### src/rtl/imem_loader_pkg.sv
// Shared definitions for the instruction-memory loader.
// Holds the FSM state encoding and the default session length.
package imem_loader_pkg;

    typedef enum logic [2:0] {
        IDLE    = 3'd0,
        COLLECT = 3'd1,
        WRITE   = 3'd2,
        CHECK   = 3'd3,
        DONE    = 3'd4
    } state_t;

    localparam int DEFAULT_NUM_WORDS = 128;

endpackage

### src/rtl/byte_assembler.sv
// Packs four bytes big-endian into one word.
// word_valid flags the cycle the fourth byte is accepted.
module byte_assembler (
    input  logic        clk,
    input  logic        rst,
    input  logic        clr,
    input  logic        byte_valid,
    input  logic [7:0]  byte_in,
    output logic [31:0] word,
    output logic        word_valid
);

    logic [23:0] sr;
    logic [1:0]  cnt;

    assign word       = {sr, byte_in};
    assign word_valid = byte_valid && (cnt == 2'd3);

    always_ff @(posedge clk or posedge rst) begin
        if (rst) begin
            sr  <= '0;
            cnt <= '0;
        end else if (clr) begin
            sr  <= '0;
            cnt <= '0;
        end else if (byte_valid) begin
            sr  <= {sr[15:0], byte_in};
            cnt <= cnt + 2'd1;
        end
    end

endmodule

### src/rtl/imem_loader.sv
// Streams bytes into instruction memory while holding the CPU.
// IMEM_LOADER_CHECKSUM_EN adds a trailing XOR checksum byte.
module imem_loader
    import imem_loader_pkg::*;
#(
    parameter int NUM_WORDS = DEFAULT_NUM_WORDS,
    parameter int ADDR_W    = 32
) (
    input  logic              Clk,
    input  logic              Reset,
    input  logic              start,
    input  logic [7:0]        in_data,
    input  logic              in_valid,
    output logic              in_ready,
    output logic              mem_we,
    output logic [ADDR_W-1:0] mem_addr,
    output logic [31:0]       mem_wdata,
    output logic              cpu_hold,
    output logic              busy,
    output logic              done,
    output logic              checksum_err
);

    localparam int CW = $clog2(NUM_WORDS + 1);

    state_t        state, state_nx;
    logic [CW-1:0] wcnt;
    logic [31:0]   word;
    logic          wvalid;
    logic          xfer;
    logic          last_word;
    logic          sess_go;

    assign in_ready  = (state == COLLECT) || (state == CHECK);
    assign xfer      = in_valid && in_ready;
    assign busy      = (state == COLLECT) || (state == WRITE)
                    || (state == CHECK);
    assign cpu_hold  = busy;
    assign last_word = (wcnt == CW'(NUM_WORDS - 1));
    assign sess_go   = (state == IDLE) && start;

    byte_assembler u_asm (
        .clk        (Clk),
        .rst        (Reset),
        .clr        (sess_go),
        .byte_valid (xfer && (state == COLLECT)),
        .byte_in    (in_data),
        .word       (word),
        .word_valid (wvalid)
    );

    always_ff @(posedge Clk or posedge Reset) begin
        if (Reset) state <= IDLE;
        else       state <= state_nx;
    end

    always_comb begin
        state_nx = state;
        unique case (state)
            IDLE:    if (start) state_nx = COLLECT;
            COLLECT: if (wvalid) state_nx = WRITE;
            WRITE: begin
                if (last_word) begin
`ifdef IMEM_LOADER_CHECKSUM_EN
                    state_nx = CHECK;
`else
                    state_nx = DONE;
`endif
                end else begin
                    state_nx = COLLECT;
                end
            end
`ifdef IMEM_LOADER_CHECKSUM_EN
            CHECK:   if (xfer) state_nx = DONE;
`endif
            DONE:    state_nx = IDLE;
            default: state_nx = IDLE;
        endcase
    end

    // Memory port is fully registered; address advances after each write
    always_ff @(posedge Clk or posedge Reset) begin
        if (Reset) begin
            mem_we    <= 1'b0;
            mem_addr  <= '0;
            mem_wdata <= '0;
            wcnt      <= '0;
            done      <= 1'b0;
        end else begin
            mem_we <= 1'b0;
            if (sess_go) begin
                mem_addr <= '0;
                wcnt     <= '0;
                done     <= 1'b0;
            end
            if (wvalid) begin
                mem_we    <= 1'b1;
                mem_wdata <= word;
            end
            if (state == WRITE) begin
                mem_addr <= mem_addr + ADDR_W'(4);
                wcnt     <= wcnt + CW'(1);
            end
            if ((state_nx == DONE) && (state != DONE))
                done <= 1'b1;
        end
    end

`ifdef IMEM_LOADER_CHECKSUM_EN
    logic [7:0] acc;
    logic       cerr;

    always_ff @(posedge Clk or posedge Reset) begin
        if (Reset) begin
            acc  <= '0;
            cerr <= 1'b0;
        end else if (sess_go) begin
            acc  <= '0;
            cerr <= 1'b0;
        end else if (xfer && (state == COLLECT)) begin
            acc <= acc ^ in_data;
        end else if (xfer && (state == CHECK)) begin
            cerr <= (in_data != acc);
        end
    end

    assign checksum_err = cerr;
`else
    assign checksum_err = 1'b0;
`endif

endmodule

### config.mk
export PLATFORM = asap7
export DESIGN_NAME = imem_loader
export DESIGN_NICKNAME = d
export VERILOG_FILES = /design/src/rtl/imem_loader_pkg.sv /design/src/rtl/byte_assembler.sv /design/src/rtl/imem_loader.sv
export SDC_FILE = /design/constraint.sdc
export NUM_CORES = 1
export LEC_CHECK = 0
export BUFFER_PORTS_ARGS = -buffer_cell BUFx4_ASAP7_75t_R
export CAP_MARGIN = 20
export CORE_UTILIZATION = 45
export CORNER = TC
export CTS_CLUSTER_DIAMETER = 15
export DETAILED_ROUTE_END_ITERATION = 12
export GPL_TIMING_DRIVEN = 0
export PLACE_DENSITY_LB_ADDON = 0.2
export SYNTH_ARGS = -nofsm -noshare
export SYNTH_HDL_FRONTEND = slang
export SYNTH_SLANG_ARGS = --single-unit
### constraint.sdc
# times in ps, capacitances in fF
create_clock -name Clk -period 345 [get_ports Clk]
set_clock_uncertainty 10 [all_clocks]
set_input_delay 17.25 -clock Clk [delete_from_list [all_inputs] [get_ports Clk]]
set_output_delay 17.25 -clock Clk [all_outputs]
set_load 3 [all_outputs]
==> out/results.tsv <==
stage	metric	value	unit
route	wire_per_inst	1.87	µm
setup_path	crit_fanout	7	
layout	area_growth	25.4	%
setup_path	slowest_stage	DFFASRHQNx1	
grt	grt_pass1_wl	2.57	mm
clocking	cts_tree	done	
place	portBuffers	78	
sta	worst_pin_slew	93.1	ps
synthesis	synth.avg_cell_area	0.140	µm²
setup_path	startpoint_type	register	
synthesis	yosysSeqAreaShare	50.5	%
floorplan	die-area	222	µm²
synthesis	ys_types	33	
status	outcome	complete, no violations	
setup_path	cp.required	384	ps
floorplan	initial_core_util	46.0	%
route	wl_m4	144	µm
sta	hold_viol_final	0	
setup_path	r2r_end	mem_addr[25]$_DFFE_PP0P_	
setup_path	worstPathArrival	347	ps
floorplan	ios	82	
setup_path	crit_path_end	mem_addr[25]$_DFFE_PP0P_	
setup_path	timing.rr.start	mem_addr[14]$_DFFE_PP0P_	
route	drt_iter0_markers	141	
route	post_drt_via_cell_ratio	6.64	
route	dr.pass1.iters	3	
setup_path	worst-r2r-cell-count	4	
sta	drv_slew	0	
place	place_hpwl	1.18	mm
layout	insertedDiodeCount	0	
layout	final_area	94.2	µm²
synthesis	synth_top_area_share	50.5	%
clocking	clock-sinks	100	
grt	first_global_vias	5184	
sta	finalCritPeriodShare	89.2	%
sta	period_needed	308	ps
sta	rsz0062_at_grt	false	
clocking	clkTransAtPathRegs	30	ps
layout	nFillCells	867	
route	ant_nets	0	
layout	fin_nets	762	
pwr	p_leak	71.9	nW
synthesis	synth-seq-cells	100	
clocking	cts_buffers	9	
place	place_congestion	0.563	
grt	globalRouteOverflowTotal	0	
clocking	cts_buffer_depth	2	
layout	multi_input_area	30.3	µm²
job	cap_violations	0	
clocking	cts_setup_buffers	0	
pwr	p_total	1.25	mW
synthesis	yosys.area.top_type	DFFASRHQNx1	
grt	groute.usage.overall	8.87	%
min_path	hold_path_depth	4	
setup_path	worst-r2r-setup-slack	37	ps
min_path	hold_class	in -> reg	
synthesis	synthCells	537	
setup_path	worstPathCellList	OR4x2, OR4x1, OR5x1, OAI21x1	
route	wl_m3	779	µm
place	post_dp_cell_area	91.0	µm²
floorplan	fp.dieH	14.9	µm
setup_path	setup.worst_path.start	mem_addr[14]$_DFFE_PP0P_	
synthesis	synthesis.area	75.1	µm²
clocking	htreeDepth	3	
synthesis	yosys_warnings	1	
floorplan	chipWidth	14.9	µm
setup_path	cp-end-kind	register	
sta	max_freq	3250	MHz
clocking	clk_latency	67	ps
layout	layout_common_cells	100 x DFFASRHQNx1, 100 x TIEHIx1, 92 x INVx1	
setup_path	slowest_delay	86	ps
layout	register_area	37.9	µm²
sta	setup_viol	0	
synthesis	synth.area.top_cells	DFFASRHQNx1 50%, INVx1 5.4%, OA211x2 4.8%	
route	vias	5637	
sta	slew_headroom	70.9	%
route	drt-total-wl	1.59	mm
setup_path	crit_type	reg -> reg	
clocking	root_buffer	BUFx4	
route	drt-m2-wl	611	µm
grt	grt_max_degree	45	
layout	drive_gt1_share	35.9	%
floorplan	num_rows	47	
floorplan	core	163	µm²
pwr	power.density	13300	nW/µm²
route	drc	0	
pwr	ir_worst_vdd	4.43	mV
-- critical path: cells and delay by family (launching register included) --
kind | cells | cell delay (ps)
compound gates | 1 | 10
flops | 1 | 86
simple gates | 3 | 182
-- cell usage after synthesis (all sizes together) --
cell type	count
DFFASRHQN	100
INV	94
OR2	35
AO21	34
BUF	34
NOR2	33
OA211	31
OA21	28
NAND2	27
OR3	21
OR4	19
AND2	16
AND5	12
AND3	10
AND4	9
AOI21	9
OR5	8
OAI21	6
NOR3	4
AO22	1
AO32	1
AOI22	1
TIEHI	1
TIELO	1
XNOR2	1
XOR2	1
-- power breakdown --
part / switching [mW] / leakage [nW] / internal (mW)
clock: 0.118 / 1.96 / 0.0698
combinational: 0.270 / 53.5 / 0.285
sequential: 0.0662 / 16.5 / 0.444
-- routing by layer --
layer  GRT usage [%]  vias to the layer above  part of all wire, %
M1                 -                     2104                    -
M2              21.5                     3107                   38
M3              17.3                      360                   49
M4              1.81                       66                  9.1
M5              2.98                        0                  3.3
M6                 0                        0                    0
M7                 0                        -                    0
-- worst min-delay path by stage --
stage | endpoint | slack [ps] | startpoint
after detailed placement | mem_addr[26]$_DFFE_PP0P_ | 38 | Reset
final | u_asm.sr[3]$_DFFE_PP0P_ | 9 | in_data[3]
after global routing | u_asm.sr[3]$_DFFE_PP0P_ | 4 | in_data[3]
after global placement | wcnt[2]$_DFFE_PP0P_ | 50 | wcnt[2]$_DFFE_PP0P_
after CTS | u_asm.sr[3]$_DFFE_PP0P_ | 7 | in_data[3]
after floorplan | u_asm.sr[0]$_DFFE_PP0P_ | 26 | in_data[0]
-- area by class of cell --
cell class | count | share of cell area [%]
buffer | 34 | 2.86
clock buffer | 12 | 1.32
clock inverter | 4 | 0.434
inverter | 94 | 4.41
multi-input combinational | 307 | 32.1
sequential | 100 | 40.3
tap | 94 | 2.91
tie | 103 | 4.78
timing repair buffer | 101 | 10.9
-- timing repair --
item | 4_1_cts | 5_1_grt
hold buffers | 21 | 0
endpoints found under the hold margin | 46 | 0
gates resized for setup | 0 | 0
-- flip-flops by register name, summed over array words and instances (netlist names) --
| signal | cells |
|---|---|
| mem_addr | 30 |
| u_asm.cnt | 2 |
| u_asm.sr | 24 |
| mem_wdata | 32 |
| done | 1 |
| wcnt | 8 |
| state | 3 |
-- through the flow --
stage | setup TNS [ps] | util [%] | hold slack [ps] | setup slack [ps] | cells
floorplan | 0 | - | 26.1 | 52.4 | 638
global placement | -4594 | 55.3 | 49.5 | -51.0 | 810
detailed placement | 0 | 55.8 | 38.0 | 42.7 | 812
CTS | 0 | 57.7 | 6.55 | 39.7 | 849
global route | 0 | 57.7 | 3.98 | 29.1 | 849
finish | 0 | 57.7 | 9.14 | 37.3 | 849
-- cell families (layout without fill, tap and decap cells) --
family	count (synthesis)	in the layout	synth area share (%)
other	2	103	0.117
DFF	100	100	50.5
AOI/OAI and AO/OA	111	111	15.5
xor gates and xnor gates	2	2	0.427
and+or+nand+nor	194	194	24.4
buffers and inverters	128	245	9.09
No activity file was read; power rests on OpenSTA's default activity.
